### src/rtl/argmax_seq_ctrl_if.sv
// Stream bundle for argmax_seq_ctrl: class-sum input stream and one-beat AXI-Stream result.
// The slave modport is the controller's view; master is the upstream/downstream environment.
interface argmax_seq_ctrl_if #(
  parameter int WEIGHT_LENGTH          = 16,
  parameter int C_M00_AXIS_TDATA_WIDTH = 32
);
  logic signed [WEIGHT_LENGTH-1:0]          s_sum;
  logic                                     s_valid;
  logic                                     s_ready;
  logic        [C_M00_AXIS_TDATA_WIDTH-1:0] m00_axis_tdata;
  logic                                     m00_axis_tvalid;
  logic                                     m00_axis_tready;
  logic                                     m00_axis_tlast;

  modport slave (
    input  s_sum, s_valid, m00_axis_tready,
    output s_ready, m00_axis_tdata, m00_axis_tvalid, m00_axis_tlast
  );

  modport master (
    output s_sum, s_valid, m00_axis_tready,
    input  s_ready, m00_axis_tdata, m00_axis_tvalid, m00_axis_tlast
  );
endinterface

### src/rtl/argmax_seq_ctrl.sv
// Sequential argmax: one class sum per handshake, single comparator, one-beat index result.
// Define ARGMAX_SCORE_OUT_EN to also return the winning score in tdata[W-1:16].
module argmax_seq_ctrl #(
  parameter int CLASS_NUM              = 10,
  parameter int WEIGHT_LENGTH          = 16,
  parameter int C_M00_AXIS_TDATA_WIDTH = 32
) (
  input  logic                 clk,
  input  logic                 rst_n,
  input  logic                 its_business_time,
  output logic                 busy,
  argmax_seq_ctrl_if.slave     bus
);
  localparam int INDEX_LENGTH = $clog2(CLASS_NUM);
  localparam logic [INDEX_LENGTH:0] LAST_CNT = (INDEX_LENGTH+1)'(CLASS_NUM - 1);
  localparam logic signed [WEIGHT_LENGTH-1:0] MOST_NEG = {1'b1, {(WEIGHT_LENGTH-1){1'b0}}};

  generate
    if (CLASS_NUM < 2) begin : g_bad_class_num
      $error("CLASS_NUM must be at least 2");
    end
    if (INDEX_LENGTH > 16) begin : g_bad_index_len
      $error("INDEX_LENGTH must not exceed 16");
    end
    if (C_M00_AXIS_TDATA_WIDTH < 16) begin : g_bad_tdata_w
      $error("C_M00_AXIS_TDATA_WIDTH must be at least 16");
    end
`ifdef ARGMAX_SCORE_OUT_EN
    if (C_M00_AXIS_TDATA_WIDTH < 16 + WEIGHT_LENGTH) begin : g_bad_score_w
      $error("C_M00_AXIS_TDATA_WIDTH too narrow to carry the score");
    end
`endif
  endgenerate

  typedef enum logic [1:0] {IDLE, ACCUM, OUT} state_t;

  state_t                            r_state;
  state_t                            w_next;
  logic                              r_start_q;
  logic        [INDEX_LENGTH:0]      r_cnt;
  logic        [INDEX_LENGTH-1:0]    r_idx;
  logic signed [WEIGHT_LENGTH-1:0]   r_max;
  logic                              w_start;
  logic                              w_hs;
  logic        [C_M00_AXIS_TDATA_WIDTH-1:0] w_tdata;

  assign w_start = its_business_time & ~r_start_q;
  assign w_hs    = (r_state == ACCUM) & bus.s_valid;

  // NOTE: sequential state uses non-blocking assignments so every register sees pre-edge values.
  always_ff @(posedge clk or negedge rst_n) begin
    if (!rst_n) r_state <= IDLE;
    else        r_state <= w_next;
  end

  // NOTE: next-state default first, so no path through the case leaves w_next unassigned (no latch).
  always_comb begin
    w_next = r_state;
    case (r_state)
      IDLE:    if (w_start) w_next = ACCUM;
      ACCUM:   if (w_hs && (r_cnt == LAST_CNT)) w_next = OUT;
      OUT:     if (bus.m00_axis_tready) w_next = IDLE;
      default: w_next = IDLE;
    endcase
  end

  always_ff @(posedge clk or negedge rst_n) begin
    if (!rst_n) begin
      r_start_q <= 1'b0;
      r_cnt     <= '0;
      r_idx     <= '0;
      r_max     <= MOST_NEG;
    end else begin
      r_start_q <= its_business_time;
      if ((r_state == IDLE) && w_start) begin
        r_cnt <= '0;
        r_idx <= '0;
        r_max <= MOST_NEG;
      end else if (w_hs) begin
        // First class always loads so an all-minimum input still reports index 0; strict > keeps lowest index on ties.
        if ((r_cnt == '0) || (bus.s_sum > r_max)) begin
          r_max <= bus.s_sum;
          r_idx <= r_cnt[INDEX_LENGTH-1:0];
        end
        r_cnt <= r_cnt + 1'b1;
      end
    end
  end

  always_comb begin
    w_tdata = '0;
    w_tdata[INDEX_LENGTH-1:0] = r_idx;
`ifdef ARGMAX_SCORE_OUT_EN
    w_tdata[C_M00_AXIS_TDATA_WIDTH-1:16] = (C_M00_AXIS_TDATA_WIDTH-16)'(r_max);
`endif
  end

  // Outputs are decodes of the state register; tdata is held at zero outside OUT.
  assign bus.s_ready         = (r_state == ACCUM);
  assign bus.m00_axis_tvalid = (r_state == OUT);
  assign bus.m00_axis_tlast  = (r_state == OUT);
  assign bus.m00_axis_tdata  = (r_state == OUT) ? w_tdata : '0;
  assign busy                = (r_state != IDLE);
endmodule

### src/flat_wrapper.sv
// flat-port wrapper written by rule: the top's interface ports become plain ports
module argmax_seq_ctrl_flat 
#(
  parameter int CLASS_NUM              = 10,
  parameter int WEIGHT_LENGTH          = 16,
  parameter int C_M00_AXIS_TDATA_WIDTH = 32
)
  (clk, rst_n, its_business_time, busy, bus_s_sum, bus_s_valid, bus_m00_axis_tready, bus_s_ready, bus_m00_axis_tdata, bus_m00_axis_tvalid, bus_m00_axis_tlast);
  argmax_seq_ctrl_if #(.WEIGHT_LENGTH(WEIGHT_LENGTH), .C_M00_AXIS_TDATA_WIDTH(C_M00_AXIS_TDATA_WIDTH)) bus_i ();
  input  logic clk;
  input  logic rst_n;
  input  logic its_business_time;
  output logic busy;
  input wire logic [$bits(bus_i.s_sum)-1:0] bus_s_sum;
  input wire logic [$bits(bus_i.s_valid)-1:0] bus_s_valid;
  input wire logic [$bits(bus_i.m00_axis_tready)-1:0] bus_m00_axis_tready;
  output wire logic [$bits(bus_i.s_ready)-1:0] bus_s_ready;
  output wire logic [$bits(bus_i.m00_axis_tdata)-1:0] bus_m00_axis_tdata;
  output wire logic [$bits(bus_i.m00_axis_tvalid)-1:0] bus_m00_axis_tvalid;
  output wire logic [$bits(bus_i.m00_axis_tlast)-1:0] bus_m00_axis_tlast;
  assign bus_i.s_sum = bus_s_sum;
  assign bus_i.s_valid = bus_s_valid;
  assign bus_i.m00_axis_tready = bus_m00_axis_tready;
  assign bus_s_ready = bus_i.s_ready;
  assign bus_m00_axis_tdata = bus_i.m00_axis_tdata;
  assign bus_m00_axis_tvalid = bus_i.m00_axis_tvalid;
  assign bus_m00_axis_tlast = bus_i.m00_axis_tlast;
  argmax_seq_ctrl #(.CLASS_NUM(CLASS_NUM), .WEIGHT_LENGTH(WEIGHT_LENGTH), .C_M00_AXIS_TDATA_WIDTH(C_M00_AXIS_TDATA_WIDTH)) u_core (.clk(clk), .rst_n(rst_n), .its_business_time(its_business_time), .busy(busy), .bus(bus_i));
endmodule
### config.mk
export PLATFORM = asap7
export DESIGN_NAME = argmax_seq_ctrl_flat
export DESIGN_NICKNAME = d
export VERILOG_FILES = /design/src/rtl/argmax_seq_ctrl_if.sv /design/src/rtl/argmax_seq_ctrl.sv /design/src/flat_wrapper.sv
export SDC_FILE = /design/constraint.sdc
export NUM_CORES = 1
export LEC_CHECK = 0
export ABC_CLOCK_PERIOD_IN_PS = 340
export BUFFER_PORTS_ARGS = -buffer_cell BUFx2_ASAP7_75t_R
export CORE_UTILIZATION = 45
export CORNER = TC
export CTS_CLUSTER_DIAMETER = 25
export DETAILED_ROUTE_END_ITERATION = 10
export PLACE_DENSITY = 0.78
export SLEW_MARGIN = 25
export SYNTH_ARGS = -nofsm -noshare
export SYNTH_HDL_FRONTEND = slang
export SYNTH_SLANG_ARGS = --single-unit
export TNS_END_PERCENT = 10
### constraint.sdc
# times in ps, capacitances in fF
create_clock -name clk -period 340 [get_ports clk]
set_input_delay 17 -clock clk [delete_from_list [all_inputs] [get_ports clk]]
set_output_delay 17 -clock clk [all_outputs]
set_load 2 [all_outputs]
==> summary.txt, run 1 <==
STA
  • Number of setup violations in the final report: 0
  • Worst-Margin Slew: 117.8 ps
  • Highest clock rate: 3.021 GHz
  • Final Hold Viols: 0
  • Final Worst Setup Slack: 8.944 ps
  • Setup Skew: 4.624 ps
  • Fin crit period: 331.1 ps
  • Relative slew slack: 0.6317
  • Setup TNS Final: 0 ps
  • Final period util: 0.9737
  • Hold Slack: 1.509 ps
  • Slew Limit Fails: 0
  • RSZ-0062 raised after global routing: true

Run status
  • Outcome: finished clean

Place
  • RePlAce Congestion: 0.5261
  • Dpl cells: 302
  • DP Wirelength: 367.4 um
  • Pre-CTS setup slack: 14.14 ps
  • # port buffers: 28

Routing
  • Iter 0 DRT Violations: 26
  • WL final: 495 um
  • Via count: 1928
  • First-pass DRT Iterations: 3
  • Residual DRC: 0
  • Antenna-violating nets left: 0
  • Wire per inst: 1.452 um
  • Vias per inst: 5.654

Setup path
  • Critical R2R Launch: u_core.r_max[12]$_DFFE_PN0P_
  • Crit Path Class: reg -> reg
  • Critical Path Fanout Max: 16
  • Critical path startpoint: u_core.r_max[12]$_DFFE_PN0P_
  • CP Data Arrival Time: 366 ps
  • CP Data Required Time: 375 ps
  • R2r setup slk: 9 ps
  • Critical R2R Capture: u_core.r_max[6]$_DFFE_PN0P_
  • Crit. End Element: flop
  • Crit path launch type: flop
  • FF-to-FF path depth: 7

Hold path
  • Worst hold stages: 3
  • Hold Crit Start: bus_s_sum[3]
  • Worst min path class: in -> reg
  • Hold Path End: u_core.r_max[3]$_DFFE_PN0P_

Synthesis
  • Asr flop ratio synth: 1.000
  • Register area share after synthesis: 0.3918
  • Count of different cell masters after synthesis: 37
  • Syn_area_per_cell: 0.1375 um2
  • Top_reg_cell synth: DFFASRHQNx1
  • Yosys reg bits: 28
  • Synth Warn #: 1
  • Post-Syn Area: 27.09 um2
  • Mapped Cells: 197

Power
  • Leak: 20.46 nW
  • Pwr/cell area: 14130 nW/um2
  • VDD IR-drop max: 2.939 mV
  • Pwr Total: 0.4733 mW

Final layout
  • Commonest cells after routing, fill and taps aside: BUFx2 (66), INVx1 (30), TIELOx1 (28), DFFASRHQNx1 (28), TIEHIx1 (28)
  • Share of cells above drive strength 1: 0.4105
  • Non-filler instance count after layout: 341
  • Nets: 308
  • Synthesis-to-layout area growth: 23.68%
  • Ant diodes: 0
  • Commonest non-fill, non-tap cell in the layout: BUFx2

Job
  • Max-cap violation count: 0

Die
  • Starting Density: 0.4640
  • Die H: 9.758 um
  • Site row count: 28
  • Width of the die: 9.758 um
  • Core region area: 58.38 um2
  • Area of the die: 95.22 um2
  • I/O Pins: 57

Global routing
  • Global route overflow: 0
  • Vias in the first global route: 1875
  • Largest net degree at the start of global routing: 28
  • First-pass GRT wire length: 800 um
  • GRT Util Overall: 0.06367

Clocking
  • Post-CTS sizing: 0
  • TritonCTS buffer count: 3
  • H-tree Lvls: 1
  • Worst-Skew Late Latency: 50 ps
  • CTS Buffer Depth: 2
  • CTS clk-pin slew, worst paths: 43 ps
  • TritonCTS clock tree: built
  • Root Driver: BUFx2
  • Clock tree sinks: 28
-- cell usage after synthesis, types with 2 or more instances --
| library cell | number | area [um2] |
|---|---|---|
| OR3x1 | 4 | 0.3499 |
| OR2x2 | 5 | 0.4374 |
| OAI21x1 | 2 | 0.2333 |
| XOR2x1 | 5 | 0.8748 |
| INVx1 | 30 | 1.312 |
| AOI21x1 | 2 | 0.2333 |
| BUFx2 | 32 | 2.333 |
| DFFASRHQNx1 | 28 | 10.61 |
| AOI211x1 | 2 | 0.3499 |
| MAJx2 | 4 | 0.5249 |
| AO32x2 | 13 | 1.706 |
| XNOR2x2 | 7 | 1.123 |
| AND5x1 | 2 | 0.2333 |
| AO32x1 | 7 | 0.8165 |
| AND2x2 | 10 | 0.8748 |
| XOR2x2 | 3 | 0.4811 |
| AND3x1 | 11 | 0.9623 |
| NAND2x1 | 6 | 0.5249 |
| AO21x1 | 5 | 0.4374 |
| AND5x2 | 2 | 0.5832 |
-- flip-flops by register name, summed over array words and instances (netlist names) --
name and flops:
u_core.r_idx 4, u_core.r_max 16, u_core.r_state 2, u_core.r_cnt 5, u_core.r_start_q 1
-- through the flow --
stage | util | area (um2)
after CTS | 0.5687 | 33.20
after detailed placement | 0.5250 | 30.65
final | 0.5739 | 33.50
after floorplan | - | 29.45
after global routing | 0.5739 | 33.50
after global placement | 0.5250 | 30.65
-- area by class of cell --
class | count | area [um2]
Clock buffer | 3 | 0.2187
Fill cell | 314 | 24.87
Inverter | 30 | 1.312
Multi-Input combinational cell | 103 | 12.51
Sequential cell | 28 | 10.61
Tap cell | 56 | 1.633
Tie cell | 56 | 2.449
Timing Repair Buffer | 65 | 4.768
-- routing by layer --
layer	vias to the layer above	global-route usage	wire (um)
M4	31	0.01434	46
M7	-	0	0
M2	1015	0.1359	178
M3	114	0.1298	243
M1	768	-	-
M5	0	0.02990	28
M6	0	0	0
-- where the power goes --
part	internal, mW	switching, mW	total (mW)	leakage [nW]
Combinational	0.135	0.111	0.246	15.6
Clock	0.00930	0.0268	0.0361	0.205
Sequential	0.148	0.0426	0.191	4.68
Total	0.293	0.180	0.473	20.5
-- worst max path at each step --
stage | slack, ps | end | cells past startpoint
floorplan | 18 | u_core.r_max[0]$_DFFE_PN0P_ | 8
global placement | 20 | u_core.r_max[3]$_DFFE_PN0P_ | 7
detailed placement | 14 | u_core.r_max[0]$_DFFE_PN0P_ | 7
CTS | 10 | u_core.r_max[6]$_DFFE_PN0P_ | 7
global route | -0.3 | u_core.r_max[6]$_DFFE_PN0P_ | 7
finish | 9 | u_core.r_max[6]$_DFFE_PN0P_ | 7
-- worst max-delay path, cell delays in order, from the launching register on --
cell and delay, ps:
DFFASRHQNx1 76, OR2x2 30, AND5x2 45, AND5x2 43
AOI211x1 15, AOI21x1 24, AO21x2 46, AO32x2 36
-- repair_timing --
item,CTS,global route
hold buffers,32,3
setup buffers,0,1
endpoints found under the setup margin,0,1
endpoints found under the hold margin,49,3
-- kinds of logic (layout without fill, tap and decap cells) --
kind of cell	Yosys count	after routing	synth area share
other cells	2	56	0.003229
fa+ha+maj	4	4	0.01938
buf+inv	64	98	0.1432
flops	28	28	0.3918
compound gates	39	39	0.1803
xor+xnor	15	15	0.09150
simple gates	45	45	0.1706
Power figures use the tool's default switching activity.
==> inputs of run 2 (changes only) <==
--- a/config.mk
+++ b/config.mk
@@ -7,11 +7,11 @@
 export LEC_CHECK = 0
 export ABC_CLOCK_PERIOD_IN_PS = 340
 export BUFFER_PORTS_ARGS = -buffer_cell BUFx2_ASAP7_75t_R
-export CORE_UTILIZATION = 45
+export CORE_UTILIZATION = 36
 export CORNER = TC
 export CTS_CLUSTER_DIAMETER = 25
 export DETAILED_ROUTE_END_ITERATION = 10
-export PLACE_DENSITY = 0.78
+export PLACE_DENSITY = 0.66
 export SLEW_MARGIN = 25
 export SYNTH_ARGS = -nofsm -noshare
 export SYNTH_HDL_FRONTEND = slang
==> summary.txt, run 2 (same netlist as run 1, synthesis figures left out) <==
Power
  • VDD IR-drop max: 2.816 mV (-4.2%)
  • Leak: 20.92 nW (+2.2%)
  • Pwr/cell area: 13970 nW/um2 (-1.1%)

Final layout
  • Area of the multi-input gates: 12.51 um2 (unchanged)
  • Commonest non-fill, non-tap cell in the layout: BUFx2
  • FF/Latch Area: 10.61 um2 (unchanged)
  • Ant diodes: 0 (unchanged)
  • Filler instances: 394 (+25%)
  • Largest register FFs: 16 (unchanged)
  • Nets: 313 (+1.6%)
  • Biggest regs: u_core.r_max: 16 flops, u_core.r_cnt: 5 flops, u_core.r_idx: 4 flops
  • Share of cells above drive strength 1: 0.4207 (+0.01016)
  • Non-filler instance count after layout: 352 (+3.2%)
  • Core Util, Final: 0.4710 (-0.1030)
  • Commonest cells after routing, fill and taps aside: BUFx2 (70), INVx1 (30), TIELOx1 (28), DFFASRHQNx1 (28), TIEHIx1 (28)
  • Largest reg by FF count: u_core.r_max
  • Synthesis-to-layout area growth: 25.72%

Routing
  • Vias per inst: 5.648 (-0.11%)
  • First-pass DRT Iterations: 3 (unchanged)
  • Iter 0 DRT Violations: 40 (+54%)
  • Antenna-violating nets left: 0 (unchanged)
  • Wire per inst: 1.466 um (+0.98%)
  • Residual DRC: 0 (unchanged)
  • WL final: 516 um (+4.2%)
  • Via count: 1988 (+3.1%)

Place
  • Dpl cells: 310 (+2.6%)
  • RePlAce Congestion: 0.5324 (+1.2%)
  • # port buffers: 28 (unchanged)
  • DP Wirelength: 384.7 um (+4.7%)

Setup path
  • Max incr delay on CP: 76 ps (about the same)
  • CP Data Required Time: 389 ps (+14 ps)
  • Crit path launch type: flop
  • WP buf/inv: 0 (unchanged)
  • Critical Path Fanout Max: 5 (-11)
  • Critical-path cell list: OR2x2 > AND5x2 > AND5x2 > AOI211x1 > AOI21x1 > AOI211x1 > AO32x2
  • Crit Path Class: reg -> reg
  • Crit path max-delay family: compound AO/OA/AOI/OAI gates
  • Crit. End Element: flop
  • CP Data Arrival Time: 380 ps (+14 ps)
  • Crit-path slowest cell: DFFASRHQNx1

Clocking
  • Post-CTS sizing: 0 (unchanged)
  • Clock tree sinks: 28 (unchanged)
  • Root Driver: BUFx2
  • TritonCTS clock tree: built
  • Worst-Skew Late Latency: 51 ps (about the same)
  • H-tree Lvls: 1 (unchanged)
  • CTS clk-pin slew, worst paths: 44 ps (about the same)
  • Post-CTS Setup Bufs: 0 (unchanged)
  • CTS Buffer Depth: 2 (unchanged)
  • TritonCTS buffer count: 3 (unchanged)

Die
  • Site row count: 31 (+11%)
  • I/O Pins: 57 (unchanged)
  • Starting Density: 0.3746 (-0.08944)
  • Die H: 10.67 um (+9.4%)
  • Width of the die: 10.67 um (+9.4%)
  • Area of the die: 113.9 um2 (+20%)
  • Core region area: 72.32 um2 (+24%)

STA
  • Relative slew slack: 0.6217 (-0.009995)
  • Final period util: 0.9743 (about the same)
  • Setup Skew: 5.030 ps (+0.4060 ps)
  • Worst-Margin Slew: 121.0 ps (+3.198 ps)
  • RSZ-0062 raised after global routing: true
  • Highest clock rate: 3.019 GHz (about the same)
  • Final Hold Viols: 0 (unchanged)
  • Slew Limit Fails: 0 (unchanged)
  • Fin crit period: 331.3 ps (+0.1945 ps)
  • Number of setup violations in the final report: 0 (unchanged)

Job
  • Max-cap violation count: 0 (unchanged)

Hold path
  • Worst min path class: in -> reg

Global routing
  • First-pass GRT wire length: 832 um (+4.0%)
  • GRT Util Overall: 0.05648 (-0.007189)
  • Global route overflow: 0 (unchanged)
  • Vias in the first global route: 1936 (+3.3%)
  • Largest net degree at the start of global routing: 28 (unchanged)

Run status
  • Outcome: finished clean
[run 2: what timing repair did]
item | CTS | global route
hold endpoints to repair | 46 | 1
endpoints found under the setup margin | 0 | 4
hold buffers | 38 | 1
[run 2: where the power goes]
| part | total (mW) | internal [mW] | switching (mW) |
|---|---|---|---|
| Combinational | 0.250 | 0.136 | 0.114 |
| Clock | 0.0363 | 0.00930 | 0.0270 |
| Sequential | 0.189 | 0.148 | 0.0407 |
[run 2: area by class of cell]
class / instances / share of cell area
flip-flops and latches: 28 / 0.3116
tie cells: 56 / 0.07192
inverters: 30 / 0.03853
multi-input cells: 103 / 0.3673
repair buffers: 70 / 0.1511
well taps: 62 / 0.05308
clock buffers: 3 / 0.006421
[run 2: final timing paths]
kind                                                   start                      endpoint  slack [ps]  cells past startpoint
worst min-delay path                            bus_s_sum[4]   u_core.r_max[4]$_DFFE_PN0P_           2                      3
max in group asynchronous                              rst_n  u_core.r_max[14]$_DFFE_PN0P_         267                      5
worst max-delay path            u_core.r_max[12]$_DFFE_PN0P_   u_core.r_idx[0]$_DFFE_PN0P_           9                      7
min in group asynchronous                              rst_n  u_core.r_max[15]$_DFFE_PN1P_          11                      5
worst max register to register  u_core.r_max[12]$_DFFE_PN0P_   u_core.r_idx[0]$_DFFE_PN0P_           9                      7
worst min register to register  u_core.r_max[15]$_DFFE_PN1P_  u_core.r_max[15]$_DFFE_PN1P_          66                      1
[run 2: tightest hold or removal path: stages]
cell	delay, ps
BUFx2	15
BUFx2	20
AO32x2	23
[run 2: per-layer routing]
metal  wire (um)  up-vias  global-route usage
M1             -      775                   -
M2           191     1070              0.1202
M3           244      107              0.1117
M4            44       36             0.01659
M5            35        0             0.02851
M6             0        0                   0
M7             0        -                   0
[run 2: stage by stage]
stage | TNS [ps] | instance area, um2 | power, mW | hold slack [ps] | worst slack, ps
after global placement | 0 | 31.00 | 0.4320 | 26.38 | 17.88
after floorplan | 0 | 29.45 | 0.4091 | -9.668 | 17.78
after CTS | 0 | 33.99 | 0.4775 | 0.1800 | 10.09
after detailed placement | 0 | 31.00 | 0.4357 | 26.86 | 13.32
after global routing | -0.5994 | 34.06 | 0.4956 | 0.1786 | -0.5994
final | 0 | 34.06 | 0.4757 | 2.275 | 8.750
==> inputs of run 3 (changes only) <==
--- a/config.mk
+++ b/config.mk
@@ -5,13 +5,13 @@
 export SDC_FILE = /design/constraint.sdc
 export NUM_CORES = 1
 export LEC_CHECK = 0
-export ABC_CLOCK_PERIOD_IN_PS = 340
+export ABC_CLOCK_PERIOD_IN_PS = 300
 export BUFFER_PORTS_ARGS = -buffer_cell BUFx2_ASAP7_75t_R
 export CORE_UTILIZATION = 36
 export CORNER = TC
 export CTS_CLUSTER_DIAMETER = 25
 export DETAILED_ROUTE_END_ITERATION = 10
-export PLACE_DENSITY = 0.66
+export PLACE_DENSITY = 0.69
 export SLEW_MARGIN = 25
 export SYNTH_ARGS = -nofsm -noshare
 export SYNTH_HDL_FRONTEND = slang
==> constraint.sdc (replaced) <==
# times in ps, capacitances in fF
create_clock -name clk -period 300 [get_ports clk]
set_input_delay 15 -clock clk [delete_from_list [all_inputs] [get_ports clk]]
set_output_delay 15 -clock clk [all_outputs]
set_load 2 [all_outputs]
==> summary.txt, run 3 (same netlist as run 1, synthesis figures left out) <==
STA
  • Fin crit period: 320.7 ps (-10.59 ps)
  • Worst-Margin Slew: 119.2 ps (-1.871 ps)
  • Final period util: 1.069 (+0.09460)
  • Final Hold Viols: 0 (unchanged)
  • Number of setup violations in the final report: 20 (+20)
  • Relative slew slack: 0.6276 (+0.005847)
  • RSZ-0062 raised after global routing: true
  • Highest clock rate: 3.119 GHz (+3.3%)
  • Setup Skew: 4.643 ps (-0.3864 ps)
  • Final Worst Setup Slack: -20.66 ps (-29.41 ps)
  • Slew Limit Fails: 0 (unchanged)

Setup path
  • Crit. End Element: flop
  • CP Data Arrival Time: 355 ps (-25 ps)
  • Critical R2R Launch: u_core.r_max[12]$_DFFE_PN0P_
  • End of the critical path: u_core.r_max[10]$_DFFE_PN0P_
  • Crit-path slowest cell: DFFASRHQNx1
  • FF-to-FF path depth: 7 (unchanged)
  • Critical Path Fanout Max: 16 (+11)
  • Crit Path Class: reg -> reg
  • Critical-path cell list: OR2x2 > AND5x2 > AND5x2 > AOI211x1 > AOI21x1 > AO21x2 > AO32x1
  • Most frequent CP cell: AND5x2
  • Crit path launch type: flop
  • Max incr delay on CP: 76 ps (about the same)
  • Critical path startpoint: u_core.r_max[12]$_DFFE_PN0P_
  • Critical R2R Capture: u_core.r_max[10]$_DFFE_PN0P_
  • CP Data Required Time: 335 ps (-54 ps)
  • R2r setup slk: -21 ps (-29 ps)

Clocking
  • Root Driver: BUFx2
  • Post-CTS Setup Bufs: 0 (unchanged)
  • TritonCTS clock tree: built
  • TritonCTS buffer count: 3 (unchanged)
  • H-tree Lvls: 1 (unchanged)
  • Post-CTS sizing: 0 (unchanged)
  • CTS Buffer Depth: 2 (unchanged)
  • Clock tree sinks: 28 (unchanged)
  • Worst-Skew Late Latency: 51 ps (about the same)
  • CTS clk-pin slew, worst paths: 43 ps (about the same)

Die
  • Area of the die: 113.9 um2 (unchanged)
  • Starting Density: 0.3746 (unchanged)
  • I/O Pins: 57 (unchanged)
  • Core region area: 72.32 um2 (unchanged)
  • Width of the die: 10.67 um (unchanged)
  • Die H: 10.67 um (unchanged)
  • Site row count: 31 (unchanged)

Job
  • Max-cap violation count: 0 (unchanged)

Power
  • Pwr/cell area: 16210 nW/um2 (+16%)
  • VDD IR-drop max: 4.190 mV (+49%)
  • Leak: 22.96 nW (+9.8%)

Final layout
  • Ant diodes: 0 (unchanged)
  • Non-filler instance count after layout: 370 (+5.1%)
  • Nets: 331 (+5.8%)
  • Commonest non-fill, non-tap cell in the layout: BUFx2
  • Commonest cells after routing, fill and taps aside: BUFx2 (73), INVx1 (30), TIELOx1 (28), DFFASRHQNx1 (28), TIEHIx1 (28)
  • Largest reg by FF count: u_core.r_max
  • Largest register FFs: 16 (unchanged)
  • Cell area after layout: 35.59 um2 (+4.5%)
  • Synthesis-to-layout area growth: 31.38%
  • Biggest regs: u_core.r_max: 16 flops, u_core.r_cnt: 5 flops, u_core.r_idx: 4 flops
  • Share of cells above drive strength 1: 0.4545 (+0.03386)

Global routing
  • GRT Util Overall: 0.05788 (+0.001398)
  • Global route overflow: 0 (unchanged)
  • Vias in the first global route: 2037 (+5.2%)
  • First-pass GRT wire length: 865 um (+4.0%)
  • Largest net degree at the start of global routing: 28 (unchanged)

Routing
  • Residual DRC: 0 (unchanged)
  • Antenna-violating nets left: 0 (unchanged)
  • WL final: 535 um (+3.7%)
  • Iter 0 DRT Violations: 28 (-30%)
  • Via count: 2058 (+3.5%)
  • First-pass DRT Iterations: 3 (unchanged)
  • Wire per inst: 1.446 um (-1.4%)
  • Vias per inst: 5.562 (-1.5%)

Run status
  • Violated checks: setup timing
  • Outcome: finished with violations

Hold path
  • Worst hold stages: 3 (unchanged)
  • Worst min path class: in -> reg

Place
  • # port buffers: 28 (unchanged)
  • RePlAce Congestion: 0.5170 (-2.9%)
  • Dpl cells: 325 (+4.8%)
  • Post-DP Area: 32.31 um2 (+4.2%)
  • DP Wirelength: 395.1 um (+2.7%)
run 3: cell count changes in the layout (fill, tap and decap cells not counted), sizes merged:
| cell | previous run | this run |
|---|---|---|
| BUF | 73 | 91 |
run 3: repair_timing:
action                                  4_1_cts  5_1_grt
pin swaps                                     5        0
endpoints found under the setup margin       20       20
gates cloned                                  0        0
endpoints found under the hold margin        49        0
hold buffers                                 42        0
run 3: worst min path at each step:
| stage | start | slack (ps) | to |
|---|---|---|---|
| floorplan | rst_n | -12 | u_core.r_max[15]$_DFFE_PN1P_ |
| global placement | its_business_time | 24 | u_core.r_start_q$_DFF_PN0_ |
| detailed placement | its_business_time | 25 | u_core.r_start_q$_DFF_PN0_ |
| CTS | bus_s_sum[14] | 1 | u_core.r_max[14]$_DFFE_PN0P_ |
| global route | bus_s_sum[14] | 0.6 | u_core.r_max[14]$_DFFE_PN0P_ |
| finish | bus_s_sum[14] | 2 | u_core.r_max[14]$_DFFE_PN0P_ |
run 3: power by group:
group	switching [mW]	total, mW	internal (mW)
registers	0.0425	0.211	0.168
logic	0.141	0.325	0.184
clock network	0.0308	0.0413	0.0105
total	0.215	0.577	0.362
run 3: area by class of cell:
class,instances,area [um2]
Clock buffer,3,0.2187
Fill cell,411,36.73
Inverter,30,1.312
Multi-Input combinational cell,103,12.51
Sequential cell,28,10.61
Tap cell,62,1.808
Tie cell,56,2.449
Timing Repair Buffer,88,6.678
run 3: per-layer routing:
layer | global-route usage | vias to the layer above | wire (um)
M6 | 0 | 0 | 0
M4 | 0.02633 | 28 | 55
M3 | 0.1133 | 116 | 246
M7 | 0 | - | 0
M5 | 0.01875 | 0 | 26
M2 | 0.1251 | 1102 | 207
M1 | - | 812 | -
run 3: stage by stage:
step / util / power, mW / setup WS, ps / setup TNS [ps] / hold WS, ps
2_1_floorplan: - / 0.4633 / -10.79 / -108.3 / -11.67
6_report: 0.4921 / 0.5769 / -20.66 / -355.4 / 2.486
3_3_place_gp: 0.4468 / 0.5253 / -10.02 / -164.2 / 24.36
4_1_cts: 0.4921 / 0.5782 / -20.01 / -334.1 / 1.197
5_1_grt: 0.4921 / 0.5995 / -30.45 / -530.4 / 0.6060
3_5_place_dp: 0.4468 / 0.5289 / -15.41 / -263.4 / 24.72
run 3: critical path, delay by kind of cell, from the launching register on:
| kind | cells | cell delay, ps |
|---|---|---|
| AO/OA/AOI/OAI | 4 | 116 |
| AND/OR/NAND/NOR | 3 | 110 |
| flip-flops | 1 | 76 |
